===== config.mk =====
export PLATFORM = ihp-sg13g2
export DESIGN_NAME = gb_lcd_capture
export DESIGN_NICKNAME = d
export VERILOG_FILES = /design/src/rtl/gb_lcd_pkg.sv /design/src/rtl/gb_lcd_word_fifo.sv /design/src/rtl/gb_lcd_capture.sv
export SDC_FILE = /design/constraint.sdc
export NUM_CORES = 1
export LEC_CHECK = 0
export ABC_AREA = 1
export BUFFER_PORTS_ARGS = -buffer_cell sg13g2_buf_2
export CORE_UTILIZATION = 54
export CTS_BUF_LIST = sg13g2_buf_8 sg13g2_buf_16
export CTS_CLUSTER_SIZE = 4
export DETAILED_ROUTE_END_ITERATION = 8
export HOLD_SLACK_MARGIN = 0.15
export PLACE_DENSITY = 0.76
export RECOVER_POWER = 100
export SKIP_LAST_GASP = 1
export SLEW_MARGIN = 15
export SYNTH_ARGS = -nofsm -noshare
export SYNTH_HDL_FRONTEND = slang
export SYNTH_SLANG_ARGS = --single-unit

===== constraint.sdc =====
create_clock -name clk -period 1.5 [get_ports clk]
set_input_delay 0.45 -clock clk [delete_from_list [all_inputs] [get_ports clk]]
set_output_delay 0.45 -clock clk [all_outputs]
set_load 0.1 [all_outputs]

===== src/rtl/gb_lcd_pkg.sv =====
// Shared types for the LCD capture path: PPU mode encoding (also used by the PPU)
// and the capture state machine states.
package gb_lcd_pkg;

  localparam int LCD_W_DEFAULT = 160;
  localparam int LCD_H_DEFAULT = 144;

  typedef enum logic [1:0] {
    H_BLANK = 2'd0,
    V_BLANK = 2'd1,
    SCAN    = 2'd2,
    DRAW    = 2'd3
  } ppu_mode_e;

  typedef enum logic [1:0] {
    WAIT_FRAME = 2'd0,
    ACTIVE     = 2'd1,
    FRAME_END  = 2'd2
  } cap_state_e;

endpackage


===== src/rtl/gb_lcd_word_fifo.sv =====
// Synchronous word FIFO between pixel packing and the framebuffer write master.
// A push while full is accepted only if a pop happens in the same cycle.
module gb_lcd_word_fifo #(
  parameter int DEPTH = 8,
  parameter int W     = 28
) (
  input  logic         clk,
  input  logic         rst,
  input  logic         push,
  input  logic [W-1:0] push_data,
  input  logic         pop,
  output logic [W-1:0] head,
  output logic [W-1:0] head_next,
  output logic         full,
  output logic         empty,
  output logic         more_than_one
);

  localparam int PW = $clog2(DEPTH);
  localparam int CW = PW + 1;

  logic [W-1:0]  mem_q [DEPTH];
  logic [W-1:0]  mem_d [DEPTH];
  logic [PW-1:0] rd_ptr_q, rd_ptr_d, wr_ptr_q, wr_ptr_d;
  logic [CW-1:0] cnt_q, cnt_d;
  logic          push_ok, pop_ok;

  assign full          = (cnt_q == CW'(DEPTH));
  assign empty         = (cnt_q == '0);
  assign more_than_one = (cnt_q > CW'(1));
  assign head          = mem_q[rd_ptr_q];
  assign head_next     = mem_q[rd_ptr_q + PW'(1)];

  always_comb begin
    pop_ok   = pop && !empty;
    push_ok  = push && (!full || pop_ok);
    mem_d    = mem_q;
    rd_ptr_d = rd_ptr_q;
    wr_ptr_d = wr_ptr_q;
    cnt_d    = cnt_q;
    if (push_ok) begin
      mem_d[wr_ptr_q] = push_data;
      wr_ptr_d        = wr_ptr_q + PW'(1);
    end
    if (pop_ok) rd_ptr_d = rd_ptr_q + PW'(1);
    case ({push_ok, pop_ok})
      2'b10:   cnt_d = cnt_q + CW'(1);
      2'b01:   cnt_d = cnt_q - CW'(1);
      default: cnt_d = cnt_q;
    endcase
  end

  always_ff @(posedge clk) begin
    if (rst) begin
      rd_ptr_q <= '0;
      wr_ptr_q <= '0;
      cnt_q    <= '0;
    end else begin
      rd_ptr_q <= rd_ptr_d;
      wr_ptr_q <= wr_ptr_d;
      cnt_q    <= cnt_d;
    end
  end

  always_ff @(posedge clk) mem_q <= mem_d;

endmodule


===== src/rtl/gb_lcd_capture.sv =====
// PPU pixel stream capture: packs 2-bit pixels into 16-bit words and writes them to
// the framebuffer. Optional palette remap with GB_LCD_PALETTE_EN.
module gb_lcd_capture
  import gb_lcd_pkg::*;
#(
  parameter int LCD_W      = LCD_W_DEFAULT,
  parameter int LCD_H      = LCD_H_DEFAULT,
  parameter int FIFO_DEPTH = 8,
  parameter int ADDR_W     = 12
) (
  input  logic              clk,
  input  logic              rst,
  input  logic [1:0]        px_in,
  input  logic              px_valid,
  input  logic [1:0]        ppu_mode,
  input  logic [7:0]        bgp,
  output logic [ADDR_W-1:0] fb_addr,
  output logic [15:0]       fb_wdata,
  output logic              fb_wr,
  input  logic              fb_waitrequest,
  output logic              frame_done,
  output logic [7:0]        line_count,
  output logic              overflow
);

  localparam int                FW      = ADDR_W + 16;
  localparam logic [7:0]        LCD_W_L = 8'(LCD_W);
  localparam logic [7:0]        LCD_H_L = 8'(LCD_H);
  localparam logic [ADDR_W-1:0] WPL     = ADDR_W'(LCD_W / 8);

  cap_state_e        state_q, state_d;
  ppu_mode_e         mode_in, prev_mode_q;
  logic [7:0]        x_q, x_d, y_q, y_d;
  logic [ADDR_W-1:0] line_base_q, line_base_d;
  logic [15:0]       pack_q, pack_d;
  logic              push_q, push_d;
  logic [FW-1:0]     push_data_q, push_data_d;
  logic              fb_wr_q, fb_wr_d;
  logic [ADDR_W-1:0] fb_addr_q, fb_addr_d;
  logic [15:0]       fb_wdata_q, fb_wdata_d;
  logic              frame_done_q, frame_done_d;
  logic              overflow_q, overflow_d;

  logic [1:0]        shade;
  logic              accept, line_end, vblank_start, fb_pop;
  logic [15:0]       packed_w, padded_w;
  logic [3:0]        fill_n;
  logic [ADDR_W-1:0] word_addr;
  logic [FW-1:0]     fifo_head, fifo_head_next;
  logic              fifo_full, fifo_empty, fifo_more;

  assign mode_in = ppu_mode_e'(ppu_mode);

`ifdef GB_LCD_PALETTE_EN
  assign shade = bgp[{px_in, 1'b0} +: 2];
`else
  logic unused_bgp;
  assign unused_bgp = ^bgp;
  assign shade      = px_in;
`endif

  gb_lcd_word_fifo #(.DEPTH(FIFO_DEPTH), .W(FW)) u_fifo (
    .clk           (clk),
    .rst           (rst),
    .push          (push_q),
    .push_data     (push_data_q),
    .pop           (fb_pop),
    .head          (fifo_head),
    .head_next     (fifo_head_next),
    .full          (fifo_full),
    .empty         (fifo_empty),
    .more_than_one (fifo_more)
  );

  always_comb begin
    state_d      = state_q;
    x_d          = x_q;
    y_d          = y_q;
    line_base_d  = line_base_q;
    pack_d       = pack_q;
    push_d       = 1'b0;
    push_data_d  = push_data_q;
    frame_done_d = 1'b0;
    accept       = 1'b0;
    line_end     = (prev_mode_q == DRAW) && (mode_in == H_BLANK);
    vblank_start = (prev_mode_q != V_BLANK) && (mode_in == V_BLANK);

    case (state_q)
      WAIT_FRAME: begin
        if (px_valid && mode_in == DRAW) begin
          accept  = 1'b1;
          state_d = ACTIVE;
        end
      end
      ACTIVE: begin
        accept = px_valid && (x_q < LCD_W_L) && (y_q < LCD_H_L);
        if (vblank_start) state_d = FRAME_END;
      end
      FRAME_END: begin
        if (fifo_empty && !fb_wr_q && !push_q) begin
          frame_done_d = 1'b1;
          x_d          = '0;
          y_d          = '0;
          line_base_d  = '0;
          state_d      = WAIT_FRAME;
        end
      end
      default: state_d = WAIT_FRAME;
    endcase

    packed_w  = accept ? {pack_q[13:0], shade} : pack_q;
    fill_n    = {1'b0, x_q[2:0]} + {3'b000, accept};
    padded_w  = packed_w << {4'd8 - fill_n, 1'b0};
    word_addr = line_base_q + ADDR_W'(x_q[7:3]);

    if (accept) begin
      pack_d = packed_w;
      x_d    = x_q + 8'd1;
    end

    // A line end that coincides with the 8th pixel pushes only the full word.
    if (accept && x_q[2:0] == 3'd7) begin
      push_d      = 1'b1;
      push_data_d = {word_addr, packed_w};
    end else if (state_q == ACTIVE && line_end && fill_n != 4'd0) begin
      push_d      = 1'b1;
      push_data_d = {word_addr, padded_w};
    end

    if (state_q == ACTIVE && line_end) begin
      x_d = '0;
      if (y_q < LCD_H_L) begin
        y_d         = y_q + 8'd1;
        line_base_d = line_base_q + WPL;
      end
    end
  end

  // The outstanding write stays at the FIFO head until it completes.
  always_comb begin
    fb_pop     = fb_wr_q && !fb_waitrequest;
    fb_wr_d    = fb_wr_q;
    fb_addr_d  = fb_addr_q;
    fb_wdata_d = fb_wdata_q;
    if (!fb_wr_q) begin
      if (!fifo_empty) begin
        fb_wr_d                 = 1'b1;
        {fb_addr_d, fb_wdata_d} = fifo_head;
      end
    end else if (!fb_waitrequest) begin
      fb_wr_d = fifo_more;
      if (fifo_more) {fb_addr_d, fb_wdata_d} = fifo_head_next;
    end
    overflow_d = overflow_q || (push_q && fifo_full && !fb_pop);
  end

  always_ff @(posedge clk) begin
    if (rst) begin
      state_q      <= WAIT_FRAME;
      prev_mode_q  <= H_BLANK;
      x_q          <= '0;
      y_q          <= '0;
      line_base_q  <= '0;
      pack_q       <= '0;
      push_q       <= 1'b0;
      push_data_q  <= '0;
      fb_wr_q      <= 1'b0;
      fb_addr_q    <= '0;
      fb_wdata_q   <= '0;
      frame_done_q <= 1'b0;
      overflow_q   <= 1'b0;
    end else begin
      state_q      <= state_d;
      prev_mode_q  <= mode_in;
      x_q          <= x_d;
      y_q          <= y_d;
      line_base_q  <= line_base_d;
      pack_q       <= pack_d;
      push_q       <= push_d;
      push_data_q  <= push_data_d;
      fb_wr_q      <= fb_wr_d;
      fb_addr_q    <= fb_addr_d;
      fb_wdata_q   <= fb_wdata_d;
      frame_done_q <= frame_done_d;
      overflow_q   <= overflow_d;
    end
  end

  assign fb_wr      = fb_wr_q;
  assign fb_addr    = fb_addr_q;
  assign fb_wdata   = fb_wdata_q;
  assign frame_done = frame_done_q;
  assign line_count = y_q;
  assign overflow   = overflow_q;

endmodule


===== ihp-sg13g2_excerpts/config.mk =====
# Some lines of ihp-sg13g2/config.mk
# The design's config.mk overrides what is set with ?=.
export DONT_USE_CELLS += \
sg13g2_lgcp_1 \
sg13g2_sighold \
sg13g2_slgcp_1 \
sg13g2_dfrbp_2
export MIN_ROUTING_LAYER    ?= Metal2
export MAX_ROUTING_LAYER    ?= Metal5

===== ihp-sg13g2_excerpts/tech.lef =====
# Some lines of ihp-sg13g2/lef/sg13g2_tech.lef
LAYER Metal2
  TYPE ROUTING ;
  DIRECTION VERTICAL ;
  PITCH 0.48 ;
  WIDTH 0.20 ;
END Metal2
LAYER Metal3
  TYPE ROUTING ;
  DIRECTION HORIZONTAL ;
  PITCH 0.42 ;
  WIDTH 0.20 ;
END Metal3
LAYER Metal4
  TYPE ROUTING ;
  DIRECTION VERTICAL ;
  PITCH 0.48 ;
  WIDTH 0.20 ;
END Metal4
LAYER Metal5
  TYPE ROUTING ;
  DIRECTION HORIZONTAL ;
  PITCH 0.42 ;
  WIDTH 0.20 ;
END Metal5
# Some lines of ihp-sg13g2/lef/sg13g2_stdcell.lef
SITE CoreSite
  CLASS CORE ;
  SIZE 0.48 BY 3.78 ;
END CoreSite

===== ihp-sg13g2_excerpts/setRC.tcl =====
# Some lines of ihp-sg13g2/setRC.tcl
# kohm/um and pF/um, for estimates until the routed wires are extracted.
set_layer_rc -layer Metal2 -resistance 2.53519E-03 -capacitance 1.69121E-04
set_layer_rc -layer Metal3 -resistance 1.54329E-03 -capacitance 1.82832E-04
set_layer_rc -layer Metal4 -resistance 6.31424E-04 -capacitance 1.66454E-04
set_layer_rc -layer Metal5 -resistance 6.84051E-04 -capacitance 8.57431E-05
set_wire_rc -signal -resistance 2.07259E-03 -capacitance 1.73072E-04
set_wire_rc -clock -resistance 2.48603E-03 -capacitance 1.44812E-04

===== ihp-sg13g2_excerpts/cells.lib =====
/* Excerpt of the cell library that the flow read, with its values unchanged. Cells: for some kinds
   of gate, the type with the most instances after synthesis (run 1). Some cells of the worst setup
   path after synthesis (run 1) are included. Delay tables are given for some arcs of that path, cut
   to the rows and columns near its slews and loads. Further tables are examples, with their first
   few index points only. Everything else is left out. */
/* ihp-sg13g2/lib/sg13g2_stdcell_typ_1p20V_25C.lib */
library (sg13g2_stdcell_typ_1p20V_25C) {
  delay_model : table_lookup;
  capacitive_load_unit (1,pf);
  leakage_power_unit : "1pW";
  time_unit : "1ns";
  voltage_unit : "1V";
  nom_temperature : 25;
  nom_voltage : 1.2;
  operating_conditions (sg13g2_stdcell_typ_1p20V_25C) {
    process : 1;
    temperature : 25;
    voltage : 1.2;
  }
  power_lut_template (POWER_7x7ds1) {
    variable_1 : input_transition_time;
    variable_2 : total_output_net_capacitance;
  }
  lu_table_template (TIMING_DELAY_7x7ds1) {
    variable_1 : input_net_transition;
    variable_2 : total_output_net_capacitance;
  }
  power_lut_template (passive_POWER_7x1ds1) {
    variable_1 : input_transition_time;
  }
  cell (sg13g2_a21oi_1) {
    area : 9.072;
    pin (Y) {
      direction : "output";
      function : "!((A1*A2)+B1)";
      max_capacitance : 0.3;
      timing () {
        related_pin : "A1";
        timing_sense : negative_unate;
        timing_type : combinational;
        cell_rise (TIMING_DELAY_7x7ds1) {
          index_1 ("0.0186, 0.0966");
          index_2 ("0.001, 0.0234");
          values ( \
            "0.0469102, 0.178703", \
            "0.0726478, 0.211162" \
          );
        }
      }
    }
    pin (A1) {
      direction : "input";
      capacitance : 0.00301392;
    }
    pin (A2) {
      direction : "input";
      capacitance : 0.00304949;
    }
    pin (B1) {
      direction : "input";
      capacitance : 0.00287829;
    }
  }
  cell (sg13g2_buf_16) {
    area : 45.36;
    pin (X) {
      direction : "output";
      function : "A";
      max_capacitance : 4.8;
      timing () {
        related_pin : "A";
        timing_sense : positive_unate;
        timing_type : combinational;
        cell_fall (TIMING_DELAY_7x7ds1) {
          index_1 ("0.0186, 0.0966, 0.174");
          index_2 ("0.001, 0.3744");
          values ( \
            "0.0631229, 0.12956", \
            "0.100157, 0.167888", \
            "0.124746, 0.194519" \
          );
        }
      }
    }
    pin (A) {
      direction : "input";
      capacitance : 0.0170499;
    }
  }
  cell (sg13g2_dfrbpq_1) {
    area : 48.9888;
    cell_leakage_power : 510.516;
    pin (Q) {
      direction : "output";
      function : "IQ";
      max_capacitance : 0.3;
      timing () {
        related_pin : "CLK";
        timing_sense : non_unate;
        timing_type : rising_edge;
        cell_rise (TIMING_DELAY_7x7ds1) {
          index_1 ("0.0186, 0.0966");
          index_2 ("0.0648, 0.108, 0.18");
          values ( \
            "0.336742, 0.456284, 0.655461", \
            "0.374646, 0.494267, 0.693571" \
          );
        }
      }
    }
    pin (CLK) {
      direction : "input";
      capacitance : 0.00276968;
      internal_power () {
        rise_power (passive_POWER_7x1ds1) {
          index_1 ("0.0186, 0.0966, 0.174");
          values ( \
            "0.0110468, 0.0106605, 0.0106869" \
          );
        }
      }
    }
    pin (D) {
      direction : "input";
      capacitance : 0.00141962;
    }
    pin (RESET_B) {
      direction : "input";
      capacitance : 0.00508666;
    }
    ff (IQ,IQN) {
      clear : "RESET_B'";
      clocked_on : "CLK";
      next_state : "D";
    }
  }
  cell (sg13g2_inv_2) {
    area : 7.2576;
    pin (Y) {
      direction : "output";
      function : "!(A)";
      max_capacitance : 0.6;
      timing () {
        related_pin : "A";
        timing_sense : negative_unate;
        timing_type : combinational;
        cell_fall (TIMING_DELAY_7x7ds1) {
          index_1 ("0.0186, 0.0966, 0.174, 0.3294");
          index_2 ("0.001, 0.0468");
          values ( \
            "0.0173028, 0.0716669", \
            "0.0342181, 0.117249", \
            "0.0429622, 0.15119", \
            "0.0539328, 0.201876" \
          );
        }
      }
    }
    pin (A) {
      direction : "input";
      capacitance : 0.00567488;
    }
  }
  cell (sg13g2_nand2_1) {
    area : 7.2576;
    cell_leakage_power : 81.2456;
    pin (Y) {
      direction : "output";
      function : "!(A*B)";
      max_capacitance : 0.3;
      internal_power () {
        related_pin : "B";
        rise_power (POWER_7x7ds1) {
          index_1 ("0.0186, 0.0966, 0.174");
          index_2 ("0.001, 0.0234");
          values ( \
            "0.00191815, 0.00206323", \
            "0.00176814, 0.00192937", \
            "0.00188254, 0.00186873" \
          );
        }
      }
    }
    pin (A) {
      direction : "input";
      capacitance : 0.00288593;
    }
    pin (B) {
      direction : "input";
      capacitance : 0.00297812;
    }
  }
  cell (sg13g2_nand2_2) {
    area : 10.8864;
    pin (Y) {
      direction : "output";
      function : "!(A*B)";
      max_capacitance : 0.6;
      timing () {
        related_pin : "B";
        timing_sense : negative_unate;
        timing_type : combinational;
        cell_rise (TIMING_DELAY_7x7ds1) {
          index_1 ("0.0186, 0.0966, 0.174");
          index_2 ("0.001, 0.0468, 0.078");
          values ( \
            "0.0246127, 0.0903247, 0.133784", \
            "0.0487727, 0.133504, 0.17829", \
            "0.0611994, 0.168046, 0.21761" \
          );
        }
      }
    }
    pin (A) {
      direction : "input";
      capacitance : 0.00559162;
    }
    pin (B) {
      direction : "input";
      capacitance : 0.00571313;
    }
  }
  cell (sg13g2_o21ai_1) {
    area : 9.072;
    cell_leakage_power : 126.64;
    pin (Y) {
      direction : "output";
      function : "!((A1+A2)*B1)";
      max_capacitance : 0.3;
      timing () {
        related_pin : "A2";
        timing_sense : negative_unate;
        timing_type : combinational;
        cell_rise (TIMING_DELAY_7x7ds1) {
          index_1 ("0.0186, 0.0966, 0.174");
          index_2 ("0.001, 0.0234");
          values ( \
            "0.0584838, 0.216364", \
            "0.0878974, 0.251992", \
            "0.108542, 0.286795" \
          );
        }
      }
    }
    pin (A1) {
      direction : "input";
      capacitance : 0.00337155;
    }
    pin (A2) {
      direction : "input";
      capacitance : 0.0033406;
    }
    pin (B1) {
      direction : "input";
      capacitance : 0.00320963;
    }
  }
}

### Yosys cells after proc, flatten, opt, wreduce, memory -nomap -nowiden

Cells that the tools add are included.

* add/subtract/negate cells: 10
* order comparisons: 7
* eq/ne operators: 16
* shifts and indexed selects: 1
* multiplexer cells: 44
* bitwise gates (word level): 4
* reductions and logical operators: 37

Operators by type and width (count)
* 224-bit bitwise mux: 1
* 28-bit two-way mux: 7
* 28-bit binary-select mux with 3-bit select: 2
* 12-bit two-way mux: 8
* 28-bit demux with 3-bit select: 1
* 16-bit two-way mux: 5
* 8-bit two-way mux: 7
* 8-bit by 1-bit adder with 8-bit output, second input constant: 2
* 1-bit logical AND: 16
* 8-bit < comparator, second input constant: 2
* 16-bit by 5-bit left shift with 16-bit output: 1
* 12-bit by 5-bit adder with 12-bit output: 1
* 12-bit by 5-bit adder with 12-bit output, second input constant: 1
* 4-bit greater-or-equal comparator, second input constant: 3
* 3-bit NOT with 4-bit output: 3
* 2-bit inequality test, second input constant: 5
* 2-bit equality test, second input constant: 4
* 4-bit one-hot mux with 2 select lines: 1
* 2-bit nonzero test: 4
* 1-bit two-way mux: 7
* 3-bit by 1-bit adder with 3-bit output, second input constant: 2
* 2-bit by 1-bit equality test with 1-bit output, second input constant: 3
* 1-bit zero test: 6
* 2-bit two-way mux: 3
* 19 further kinds: 24

* register bits: 342
* bits of input ports: 16
* output and inout bits: 39

### Logic depth before layout (Yosys ltp)

Gate-level depths: netlist (run 1).

* depth after elaboration: 9
* gate-level depth with buffers: 17
* gate-level depth less buffers: 15

### Modules after synthesis

Synthesis (run 1) repeated with hierarchy kept, for this count alone.

* cells, all modules: 2044
* area total of the unflattened synthesis: 32030.7 um^2

Modules (own cells, without submodules)
* gb_lcd_word_fifo: instances 1, cells an instance 1353, area each 21743.1 um^2, seq. area each 11463.4 um^2
* gb_lcd_capture: instances 1, cells an instance 691, area each 10287.6 um^2, seq. area each 5290.8 um^2

### Worst setup path after synthesis (run 1)

OpenSTA, ideal clock, no wires.

* path kind: register -> register
* from: register y_q[5], in the netlist line_count[5]
* to: register push_data_q[6]
* setup time: 0.126 ns
* arrival: 1.542 ns
* setup slack: -0.168 ns
* stages on the path, launching flop included: 14
* buffers on the path: 2
* clock period less this slack: 1.668 ns
* cells stage by stage: dfrbpq_1 -> nor2_1 -> a21o_2 -> nand2_2 -> nand2_2 -> buf_16 -> buf_16 -> o21ai_1 -> inv_2 -> a21oi_2 -> nand2_1 -> nand2_2 -> nand2_1 -> a21oi_1

* cells in the longest elaborated chain, start to end: 8
* elaborated cells on any way between the ends: 13
* classes of those cells: add/sub: 2; order compare: 1; shift: 1; mux: 4; reduce/logical: 5

Ends and longest elaborated chain
* start: declaration: RTL line gb_lcd_capture.sv:33 `logic [7:0] x_q, x_d, y_q, y_d;`
* start signal: assignment: RTL line gb_lcd_capture.sv:176 `y_q <= y_d;`
* 8-bit < comparator (*): RTL line gb_lcd_capture.sv:96 `accept = px_valid && (x_q < LCD_W_L) && (y_q < LCD_H_L);`
* 1-bit logical AND (*): RTL line gb_lcd_capture.sv:96
* 1-bit one-hot mux with 2 select lines (*): RTL line gb_lcd_capture.sv:88 `case (state_q)`
* 3-bit by 1-bit adder with 4-bit output: RTL line gb_lcd_capture.sv:112 `fill_n = {1'b0, x_q[2:0]} + {3'b000, accept};`
* 4-bit subtractor: RTL line gb_lcd_capture.sv:113 `padded_w = packed_w << {4'd8 - fill_n, 1'b0};`
* 16-bit by 5-bit left shift with 16-bit output: RTL line gb_lcd_capture.sv:113
* 28-bit two-way mux: RTL line gb_lcd_capture.sv:125 `end else if (state_q == ACTIVE && line_end && fill_n != 4'd0) begin`
* 28-bit two-way mux: RTL line gb_lcd_capture.sv:122 `if (accept && x_q[2:0] == 3'd7) begin`
* end signal: assignment: RTL line gb_lcd_capture.sv:180 `push_data_q <= push_data_d;`
* end: declaration: RTL line gb_lcd_capture.sv:37 `logic [FW-1:0] push_data_q, push_data_d;`

Mark *: on every way between the ends. The rest lies on a longest branch, timed or not. The select of a mux whose other input is x is not followed.
A chain may end at the register's enable or synchronous reset.

### Worst setup path after layout (run 1)

* from: register y_q[5], in the netlist line_count[5]
* to: register push_data_q[4]

Same word-level chain as after synthesis.

### Use of the excerpt's cells after synthesis (run 1)

Cells by type
* nand2_1: count 367, area 2663.5 um^2
* dfrbpq_1: count 342, area 16754.2 um^2
* o21ai_1: count 249, area 2258.9 um^2
* a21oi_1: count 167, area 1515.0 um^2
* nand2_2: count 26, area 283.0 um^2
* inv_2: count 14, area 101.6 um^2
* buf_16: count 2, area 90.7 um^2
* other types (29): count 865, area 8145.1 um^2
* all cells: count 2032, area 31812.2 um^2

### Worst setup path after synthesis (run 1), arc by arc

OpenSTA, ideal clock, no wires.

* path kind: register -> register
* launch clock arrival: 0.0000 ns

Arcs
* dfrbpq_1: timing arc CLK to Q, edge in and out rise to rise, input transition 0.0000 ns, load capacitance 0.1126 pF, arc delay 0.4600 ns, arrival at the output 0.4600 ns
* nor2_1: timing arc A to Y, edge in and out rise to fall, input transition 0.4608 ns, load capacitance 0.0029 pF, arc delay 0.1109 ns, arrival at the output 0.5708 ns
* a21o_2: timing arc A1 to X, edge in and out fall to fall, input transition 0.0846 ns, load capacitance 0.0111 pF, arc delay 0.1591 ns, arrival at the output 0.7299 ns
* nand2_2: timing arc B to Y, edge in and out fall to rise, input transition 0.0431 ns, load capacitance 0.0171 pF, arc delay 0.0574 ns, arrival at the output 0.7873 ns
* nand2_2: timing arc A to Y, edge in and out rise to fall, input transition 0.0518 ns, load capacitance 0.0361 pF, arc delay 0.1206 ns, arrival at the output 0.9079 ns
* buf_16: timing arc A to X, edge in and out fall to fall, input transition 0.1190 ns, load capacitance 0.0506 pF, arc delay 0.1163 ns, arrival at the output 1.0243 ns
* buf_16: timing arc A to X, edge in and out fall to fall, input transition 0.0289 ns, load capacitance 0.0319 pF, arc delay 0.0735 ns, arrival at the output 1.0978 ns
* o21ai_1: timing arc A2 to Y, edge in and out fall to rise, input transition 0.0223 ns, load capacitance 0.0087 pF, arc delay 0.1142 ns, arrival at the output 1.2120 ns
* inv_2: timing arc A to Y, edge in and out rise to fall, input transition 0.1213 ns, load capacitance 0.0116 pF, arc delay 0.0580 ns, arrival at the output 1.2700 ns
* a21oi_2: timing arc A1 to Y, edge in and out fall to rise, input transition 0.0408 ns, load capacitance 0.0088 pF, arc delay 0.0731 ns, arrival at the output 1.3431 ns
* nand2_1: timing arc A to Y, edge in and out rise to fall, input transition 0.0637 ns, load capacitance 0.0055 pF, arc delay 0.0644 ns, arrival at the output 1.4075 ns
* nand2_2: timing arc A to Y, edge in and out fall to rise, input transition 0.0511 ns, load capacitance 0.0058 pF, arc delay 0.0362 ns, arrival at the output 1.4437 ns
* nand2_1: timing arc A to Y, edge in and out rise to fall, input transition 0.0359 ns, load capacitance 0.0030 pF, arc delay 0.0442 ns, arrival at the output 1.4878 ns
* a21oi_1: timing arc A1 to Y, edge in and out fall to rise, input transition 0.0332 ns, load capacitance 0.0014 pF, arc delay 0.0542 ns, arrival at the output 1.5420 ns

* arrival: 1.5420 ns
* required time: 1.3738 ns
* setup slack: -0.1682 ns

==> impl_metrics.yaml, run 1 <==
outcome:
  status: "finished with violations"
  violations: "max-fanout violations"
synthesis:
  synth.area.top_cells: "dfrbpq_1, nand2_1, o21ai_1, a22oi_1, a21oi_1"
  ys_seq_elements: 342
  yosysMostFrequentCell: "nand2_1"
  synth_xor_area_frac: 0.00548
  ys_top_cells_by_count: "nand2_1, dfrbpq_1, o21ai_1"
  synth_cell_types: 36
  synth_cells: 2032
  synth_warnings: 1
  synth.avg_cell_area_um2: 15.7
  synthesis.area_um2: 31800
  synth_top_area_frac: 0.527
  synthFlopType: "dfrbpq_1"
  synthMuxAreaShare: 0
  yosysSeqAreaShare: 0.527
  synth_comb_area_leader: "simple AND/OR/NAND/NOR gates"
  synth_top_cell_by_area: "dfrbpq_1"
  synthSimpleGateAreaFrac: 0.199
  synth_compound_area_frac: 0.193
global_routing:
  antenna_found_initial: 0
  first_global_vias: 16600
  grt_max_degree: 17
  grtUsageTotal: 0.120
  grt_pass1_wl_um: 112000
  grt-ovfl-total: 0
setup_path:
  critPathTopFamily: "simple AND/OR/NAND/NOR gates"
  cp_num_cells: 14
  r2r_setup_slack_ns: 0.04
  r2r_cells: 14
  crit_slowest_cell: "dfrbpq_2"
  required_ns: 1.76
  crit_path_cell_trace: "nor2_2 > a21o_2 > nand2_2 > nand2_2 > buf_8 > inv_4 > nor2_2 > nor2_2 > inv_2 > nand2_2 > buf_4 > buf_4 > nand2_1 > a21oi_1"
  crit_arrival_ns: 1.72
  worstPathMaxFanout: 8
  cpPeakStageDelay_ns: 0.19
  critPathBufInv: 5
  cp-start-kind: "flop"
  critPathKind: "flop to flop"
  endpoint_kind: "flop"
floorplan:
  die_area_um2: 77100
  start_util: 0.551
  die_x_um: 278
  die_h_um: 278
  ioPinCount: 55
  rows: 63
  tap_cells: 0
  coreArea_um2: 57700
cts:
  ctsHoldBuffers: 0
  clkSlewWorstSetupHoldPaths_ns: 0.02
  clockBufferDepth: 3
  numCtsBuffers: 103
  clock-sinks: 342
  clock_latency_ns: 0.40
  clockRootBuffer: "buf_8"
  cts_tree: "done"
  htree_levels: 4
placement:
  place_congestion: 0.481
  post-place-ws_ns: -0.225
  place_area_um2: 36800
  dp_hpwl_um: 50800
  port-buffer-count: 46
job:
  maxCapViolCount: 0
sta:
  worst_slack_ns: 0.0432
  tightest_slew_ns: 0.283
  finalSetupViolations: 0
  fin_crit_ns: 1.46
  hold_viol: 0
  drv_fanout: 1
  fin_worst_skew_ns: 0.0129
  rsz0062_at_grt: "true"
  slew_violations: 0
  slew_headroom: 0.887
  max_freq_mhz: 686
  period_share: 0.971
power:
  power.share.sequential: 0.432
  p_int_mw: 24.1
  p_clk_frac: 0.496
  switching_share: 0.187
  power_density_nw_per_um2: 698
  p_leak_nw: 1310
  p_comb_frac: 0.072
  p_sw_mw: 5.55
  vdd_ir_drop_max_mv: 11.5
detailed_routing:
  antenna_left: 0
  first_pass_iters: 5
  drc_errors: 0
  wirelength_um: 72300
  vias: 17400
  dr_wl_metal4_um: 6060
  wl_metal2_um: 37000
  wl_per_cell_um: 26.2
  wl_metal3_um: 29100
  drt_iter0_markers: 1332
  viasPerCell: 6.30
final_layout:
  drive_above_1_share: 0.156
  syn2layout_area_growth_pct: 33.4
  antennaDiodeCount: 0
  stdcell_area_um2: 42400
  fin_nets: 2761
  nFillCells: 2366
hold_path:
  min_path_cells: 1
  hold_path_class: "flop to flop"
per-stage QoR:
stage	hold slack (ns)	setup TNS, ns	power [mW]	util	std cells
2_1_floorplan	0.268	0	14.3	-	2373
3_3_place_gp	0.277	-7.25	14.9	0.638	2609
3_5_place_dp	0.279	-12.46	14.9	0.638	2609
4_1_cts	0.287	0	29.6	0.729	2740
5_1_grt	0.300	-1.26	30.3	0.735	2758
6_report	0.286	0	29.6	0.735	2758
worst paths after layout:
check                        end      startpoint
setup / recovery  push_data_q[4]   line_count[5]
hold / removal    line_base_q[1]  line_base_q[1]
setup reg to reg  push_data_q[4]   line_count[5]
hold reg to reg   line_base_q[1]  line_base_q[1]
logic make-up after synthesis:
kind of cell    count (synthesis)
compound gates                625
xor+xnor                       12
buf+inv                       274
flops                         342
other cells                     1
simple gates                  778
registers in the layout, indices dropped and copies added, names as in the netlist:
register / flops
fb_addr: 12
fb_wdata: 16
fb_wr: 1
frame_done: 1
line_base_q: 12
line_count: 8
overflow: 1
pack_q: 16
prev_mode_q: 2
push_data_q: 28
push_q: 1
state_q: 2
u_fifo.cnt_q: 4
u_fifo.mem_q: 224
u_fifo.rd_ptr_q: 3
u_fifo.wr_ptr_q: 3
x_q: 8
routing by layer:
layer   GRT usage  share of wire
Metal3      0.177           0.40
Metal5          0         0.0020
Metal4    0.00848          0.084
Metal2      0.310           0.51
repair_timing:
action	4_1_cts	5_1_grt
pin swaps	2	14
setup buffers	13	18
setup endpoints to repair	32	112
resized for setup	8	66
power groups by stage:
stage               Sequential (mW)  Clock, mW  Combinational [mW]
global route                   12.8       15.1                2.30
global placement               12.9          0                1.99
floorplan                      13.5          0               0.776
CTS                            12.8       14.7                2.07
finish                         12.8       14.7                2.13
detailed placement             12.9          0                2.03
cells in the final DEF, fill, tap and decap left out, drive strengths merged:
master | synthesis | layout
a21o | 3 | 3
nor2b | 13 | 13
a21oi | 170 | 170
nor2 | 138 | 138
xnor2 | 9 | 9
tiehi | 1 | 342
and2 | 16 | 16
nand3b | 2 | 2
nand4 | 11 | 11
dfrbpq | 342 | 342
nor3 | 26 | 26
buf | 173 | 553
a221oi | 19 | 19
nand2b | 11 | 11
nand3 | 163 | 163
and3 | 2 | 2
xor2 | 3 | 3
inv | 101 | 106
nand2 | 393 | 393
a22oi | 184 | 184
nor4 | 3 | 3
o21ai | 249 | 249
layout make-up:
cell class / count / area [µm²] / share of cell area
clock inverter: 5 / 29.0 / 0.000684
sequential: 342 / 16800 / 0.395
tie: 342 / 2480 / 0.0585
inverter: 101 / 610 / 0.0144
clock buffer: 113 / 5100 / 0.120
timing repair buffer: 440 / 4730 / 0.112
multi-input combinational: 1415 / 12700 / 0.299
Power figures use the tool's default switching activity.
==> inputs of run 2 (changes only) <==
--- a/config.mk
+++ b/config.mk
@@ -7,12 +7,12 @@
 export LEC_CHECK = 0
 export ABC_AREA = 1
 export BUFFER_PORTS_ARGS = -buffer_cell sg13g2_buf_2
-export CORE_UTILIZATION = 54
+export CORE_UTILIZATION = 60
 export CTS_BUF_LIST = sg13g2_buf_8 sg13g2_buf_16
 export CTS_CLUSTER_SIZE = 4
 export DETAILED_ROUTE_END_ITERATION = 8
 export HOLD_SLACK_MARGIN = 0.15
-export PLACE_DENSITY = 0.76
+export PLACE_DENSITY = 0.8
 export RECOVER_POWER = 100
 export SKIP_LAST_GASP = 1
 export SLEW_MARGIN = 15
==> constraint.sdc (replaced) <==
create_clock -name clk -period 1.74 [get_ports clk]
set_input_delay 0.522 -clock clk [delete_from_list [all_inputs] [get_ports clk]]
set_output_delay 0.522 -clock clk [all_outputs]
set_load 0.1 [all_outputs]
==> run 2 against run 1 <==
  * The flow still finishes with violations (max-fanout violations)
  * Sequential cell count did not move
  * Critical endpoint is now u_fifo.mem_q[124]
  * Routed wire length is 2.3% lower
  * Critical path depth is 1 lower
  * Via count down 1.8%
  * Critical path type unchanged
==> impl_metrics.yaml, run 2 (synthesized netlist as in run 1, its figures left out) <==
global_routing:
  grtUsageTotal: 0.131
  grt_pass1_wl_um: 111000
  first_global_vias: 16400
  grt_max_degree: 17
  grt-ovfl-total: 0
  antenna_found_initial: 0
final_layout:
  multi_input_area_um2: 12600
  final_cell_mix: "nand2_1, dfrbpq_1, tiehi"
  fin_cells: 2643
  fin_nets: 2650
  drive_above_1_share: 0.0893
  final_common_cell: "nand2_1"
  top_register: "u_fifo.mem_q"
  regArea_um2: 16800
  syn2layout_area_growth_pct: 26.7
  reg_top3: "u_fifo.mem_q: 224 flops, push_data_q: 28 flops"
  antennaDiodeCount: 0
  largest_reg_flops: 224
  postLayoutCoreUtil: 0.773
  nFillCells: 2112
placement:
  dp_hpwl_um: 49900
  port-buffer-count: 46
  post-place-ws_ns: -0.0905
  place_congestion: 0.487
  placed_cells: 2529
detailed_routing:
  wl_per_cell_um: 26.7
  antenna_left: 0
  wl_metal3_um: 28200
  first_pass_iters: 5
  drc_errors: 0
  dr_wl_metal4_um: 6170
  highest_layer: "Metal5"
  drt_iter0_markers: 1231
  vias: 17100
  wl_metal2_um: 36100
  wirelength_um: 70700
  viasPerCell: 6.45
setup_path:
  endpoint_kind: "flop"
  r2r_end: "u_fifo.mem_q[124]"
  cpPeakStageDelay_ns: 0.23
  critPathMostFrequentCell: "nand2_1"
  crit_path_cell_trace: "nor2_2 > nand2_1 > inv_1 > nand3b_1 > nand2_2 > nor2b_1 > nand2_1 > inv_1 > nand2_1 > buf_1 > buf_1 > nand2_1 > o21ai_1"
  critPathKind: "flop to flop"
  required_ns: 2.01
  reg2reg_from: "u_fifo.cnt_q[0]"
  crit_arrival_ns: 1.94
  critPathBufInv: 4
  critPathTopFamily: "simple AND/OR/NAND/NOR gates"
  crit_slowest_cell: "buf_1"
  cp-start-kind: "flop"
  worstPathMaxFanout: 8
  r2r_setup_slack_ns: 0.06
  r2r_cells: 13
power:
  totalPowerFinal_mw: 25.4
  power_density_nw_per_um2: 630
  vdd_ir_drop_max_mv: 16.0
  p_leak_nw: 1050
outcome:
  violations: "max-fanout violations"
  status: "finished with violations"
sta:
  tightest_slew_ns: 0.445
  hold_viol: 0
  max_freq_mhz: 596
  fin_crit_ns: 1.68
  slew_violations: 0
  worst_slack_ns: 0.0628
  period_share: 0.964
  drv_fanout: 1
  whs_ns: 0.299
  rsz0062_at_grt: "true"
  slew_headroom: 0.822
  finalSetupViolations: 0
  fin_worst_skew_ns: 0.0198
hold_path:
  hold_path_class: "flop to flop"
  min_path_cells: 2
  min_from: "fb_addr[8]"
  hold-path-endpoint: "fb_addr[8]"
floorplan:
  rows: 60
  start_util: 0.610
  coreArea_um2: 52100
  die_x_um: 265
  tap_cells: 0
  die_area_um2: 70400
  die_h_um: 265
  ioPinCount: 55
cts:
  clockBufferDepth: 3
  ctsHoldBuffers: 0
  cts_tree: "done"
  clockRootBuffer: "buf_8"
  clkSlewWorstSetupHoldPaths_ns: 0.02
  clock_latency_ns: 0.42
  numCtsBuffers: 103
  htree_levels: 4
  clock-sinks: 342
job:
  maxCapViolCount: 0
==> run 2: layout make-up <==
type                            count  share of cell area
Inverter                          101              0.0148
Sequential cell                   342               0.416
Clock buffer                      113               0.127
Multi-Input combinational cell   1415               0.313
Timing Repair Buffer              329              0.0681
Clock inverter                      1            0.000180
Tie cell                          342              0.0616
==> run 2: metrics by stage <==
stage,instance area (µm²),TNS (ns)
2_1_floorplan,34300,0
3_3_place_gp,35500,-0.397
3_5_place_dp,35500,-2.08
4_1_cts,40600,0
5_1_grt,40300,-0.269
6_report,40300,0
==> run 2: metal layers <==
metal | GRT usage | vias to the layer above
Metal1 | - | 8194
Metal2 | 0.339 | 7845
Metal3 | 0.188 | 996
Metal4 | 0.0133 | 23
Metal5 | 0.0000494 | -
==> run 2: what timing repair did <==
action,4_1_cts,5_1_grt
gates resized for setup,0,6
setup buffers,0,0
setup endpoints to repair,0,7
==> run 2: worst max path at each step <==
stage | start | end | slack [ns] | cells past startpoint
after detailed placement | px_valid | push_data_q[6] | -0.09 | 12
after global routing | u_fifo.rd_ptr_q[0] | fb_addr[3] | -0.04 | 12
final | u_fifo.cnt_q[0] | u_fifo.mem_q[124] | 0.06 | 13
after CTS | fb_wr | fb_wr | 0.002 | 2
after global placement | px_valid | push_data_q[4] | -0.04 | 13
after floorplan | line_count[5] | push_data_q[6] | 0.07 | 13
==> run 2: worst reg2reg max path: cells and delay by family (launching register included) <==
| family | cells | stage delay [ns] |
|---|---|---|
| DFF | 1 | 0.20 |
| buffers and inverters | 4 | 0.57 |
| and+or+nand+nor | 8 | 0.70 |
| AOI/OAI and AO/OA | 1 | 0.07 |
==> run 2: where the power goes <==
part | switching, mW | internal, mW | total (mW)
clock | 3.31 | 9.34 | 12.7
combinational | 1.36 | 0.359 | 1.72
sequential | 0.0753 | 10.9 | 11.0
==> inputs of run 3 (changes only) <==
--- a/config.mk
+++ b/config.mk
@@ -5,7 +5,6 @@
 export SDC_FILE = /design/constraint.sdc
 export NUM_CORES = 1
 export LEC_CHECK = 0
-export ABC_AREA = 1
 export BUFFER_PORTS_ARGS = -buffer_cell sg13g2_buf_2
 export CORE_UTILIZATION = 60
 export CTS_BUF_LIST = sg13g2_buf_8 sg13g2_buf_16
==> run 3 against run 2 <==
  * The run still ends with max-fanout violations unresolved
  * Routed wire length shrank 8.1%
  * Via count down 21%
  * Count of clock-buffer cells in the layout unchanged
  * Fmax is 2.0% higher
  * Cell count is 18% lower
  * Clock skew decreased by 0.0084 ns
  * Synthesized cell count shrank 22%
  * Register-to-register slack improved by 0.03 ns
  * Combinational power decreased by 85%
  * Sequential cell count did not move
  * Die area up 5.5%
  * Synthesized area up 6.4%
  * Highest routed layer is now Metal4
==> impl_metrics.yaml, run 3 <==
detailed_routing:
  first_pass_iters: 5
  drt_iter0_markers: 840
  viasPerCell: 6.26
  drc_errors: 0
  wl_per_cell_um: 30.1
  vias: 13500
  wirelength_um: 64900
  antenna_left: 0
synthesis:
  synthFlopType: "dfrbpq_1"
  synth_warnings: 1
  synth_cells: 1594
  synth_cell_types: 41
  synthSimpleGateAreaFrac: 0.101
  synth_xor_area_frac: 0.0159
  synth.avg_cell_area_um2: 21.2
  ys_top_cells_by_count: "dfrbpq_1, mux2_1, nand2_1"
  synth_top_cell_by_area: "dfrbpq_1"
  synth_top_area_frac: 0.495
  ys_seq_elements: 342
  synth_comb_area_leader: "multiplexers"
  yosysMostFrequentCell: "dfrbpq_1"
  synthesis.area_um2: 33800
  synth_compound_area_frac: 0.0605
  yosysSeqAreaShare: 0.495
  synth.area.top_cells: "dfrbpq_1, mux2_1, mux4_1, nand2_1, a21oi_1"
  synthMuxAreaShare: 0.263
cts:
  clockRootBuffer: "buf_8"
  ctsHoldBuffers: 0
  clkSlewWorstSetupHoldPaths_ns: 0.02
  cts_tree: "done"
  clock-sinks: 342
  clockBufferDepth: 3
  clock_latency_ns: 0.41
  htree_levels: 4
  numCtsBuffers: 103
final_layout:
  syn2layout_area_growth_pct: 23.7
  top_register: "u_fifo.mem_q"
  largest_reg_flops: 224
  fin_nets: 2155
  final_common_cell: "tiehi"
  stdcell_area_um2: 41900
  final_cell_mix: "tiehi, dfrbpq_1, mux2_1"
  postLayoutCoreUtil: 0.754
  antennaDiodeCount: 0
  drive_above_1_share: 0.0862
  fin_cells: 2157
  reg_top3: "u_fifo.mem_q: 224 flops, push_data_q: 28 flops"
floorplan:
  ioPinCount: 55
  die_area_um2: 74300
  coreArea_um2: 55600
  rows: 62
  tap_cells: 0
  die_x_um: 273
  die_h_um: 273
  start_util: 0.609
power:
  p_leak_nw: 1220
  vdd_ir_drop_max_mv: 9.78
  power_density_nw_per_um2: 566
global_routing:
  first_global_vias: 14100
  antenna_found_initial: 0
  grt-ovfl-total: 0
  grtUsageTotal: 0.114
  grt_max_degree: 17
  grt_pass1_wl_um: 101000
sta:
  drv_fanout: 1
  tns_ns: 0
  fin_worst_skew_ns: 0.0115
  hold_viol: 0
  slew_headroom: 0.827
  fin_crit_ns: 1.64
  tightest_slew_ns: 0.433
  rsz0062_at_grt: "false"
  max_freq_mhz: 608
  slew_violations: 0
  finalSetupViolations: 0
  whs_ns: 0.287
  period_share: 0.945
setup_path:
  r2r_setup_slack_ns: 0.1
  crit_slowest_cell: "buf_1"
  critPathKind: "flop to flop"
  worstPathMaxFanout: 8
  endpoint_kind: "flop"
  crit_arrival_ns: 1.91
  required_ns: 2.01
  cpPeakStageDelay_ns: 0.32
  cp-start-kind: "flop"
  crit_path_cell_trace: "buf_8 > buf_1 > buf_1 > mux4_1 > mux4_1 > nand2_1 > a21oi_1"
job:
  maxCapViolCount: 0
placement:
  place_area_um2: 37200
  placed_cells: 2034
  place_congestion: 0.467
  port-buffer-count: 46
  dp_hpwl_um: 43100
hold_path:
  hold_path_class: "flop to flop"
outcome:
  violations: "max-fanout violations"
  status: "finished with violations"
run 3: changes by cell type after synthesis, moves of 15 or more:
cell,before,now
inv_1,81,16
a21oi_1,167,94
nand2_1,367,165
nor2_1,127,81
nand2_2,26,1
buf_2,66,48
mux4_1,0,96
o21ai_1,249,82
buf_1,69,88
mux2_1,0,289
nand3_1,163,58
a22oi_1,184,18
xnor2_1,9,24
run 3: path summary, 6_finish.rpt:
path | cells past startpoint | to | start
hold reg to reg | 2 | push_data_q[7] | push_data_q[7]
hold / removal | 2 | push_data_q[7] | push_data_q[7]
setup / recovery | 7 | fb_addr[3] | u_fifo.rd_ptr_q[1]
setup reg to reg | 7 | fb_addr[3] | u_fifo.rd_ptr_q[1]
run 3: area by class of cell:
class	instances	area [µm²]
Inverter	18	105
Clock inverter	10	56.2
Multi-Input combinational cell	1046	14900
Sequential cell	342	16800
Clock buffer	113	5100
Timing Repair Buffer	286	2520
Fill cell	2033	13700
Tie cell	342	2480
run 3: cells by family after synthesis:
group | after synthesis
and+or+nand+nor | 411
muxes | 385
DFF | 342
AOI/OAI and AO/OA | 213
buffers and inverters | 205
xor gates and xnor gates | 37
other | 1
run 3: critical path, delay by kind of cell, from the launching register on:
kind	cells	cell delay (ns)
mux	2	0.51
buf+inv	3	0.63
flops	1	0.22
simple gates	1	0.06
compound gates	1	0.09
run 3: where the power goes:
| group | switching (mW) | internal (mW) |
|---|---|---|
| sequential | 0.00869 | 10.7 |
| clock | 3.39 | 9.35 |
| combinational | 0.198 | 0.0640 |
| total | 3.59 | 20.1 |
run 3: layer usage:
layer,global-route usage,wire (µm)
Metal3,0.167,26200
Metal4,0.000865,2150
Metal5,0,0
Metal2,0.302,36600
run 3: timing repair:
item,CTS,global route
resized for setup,0,1
endpoints found under the setup margin,0,1
setup buffers,0,0
run 3: through the flow:
stage	setup slack [ns]	total power, mW
final	0.0956	23.7
after global routing	0.0178	24.1
after global placement	-0.0806	11.0
after CTS	0.125	23.7
after detailed placement	-0.101	11.0
after floorplan	0.0225	11.0
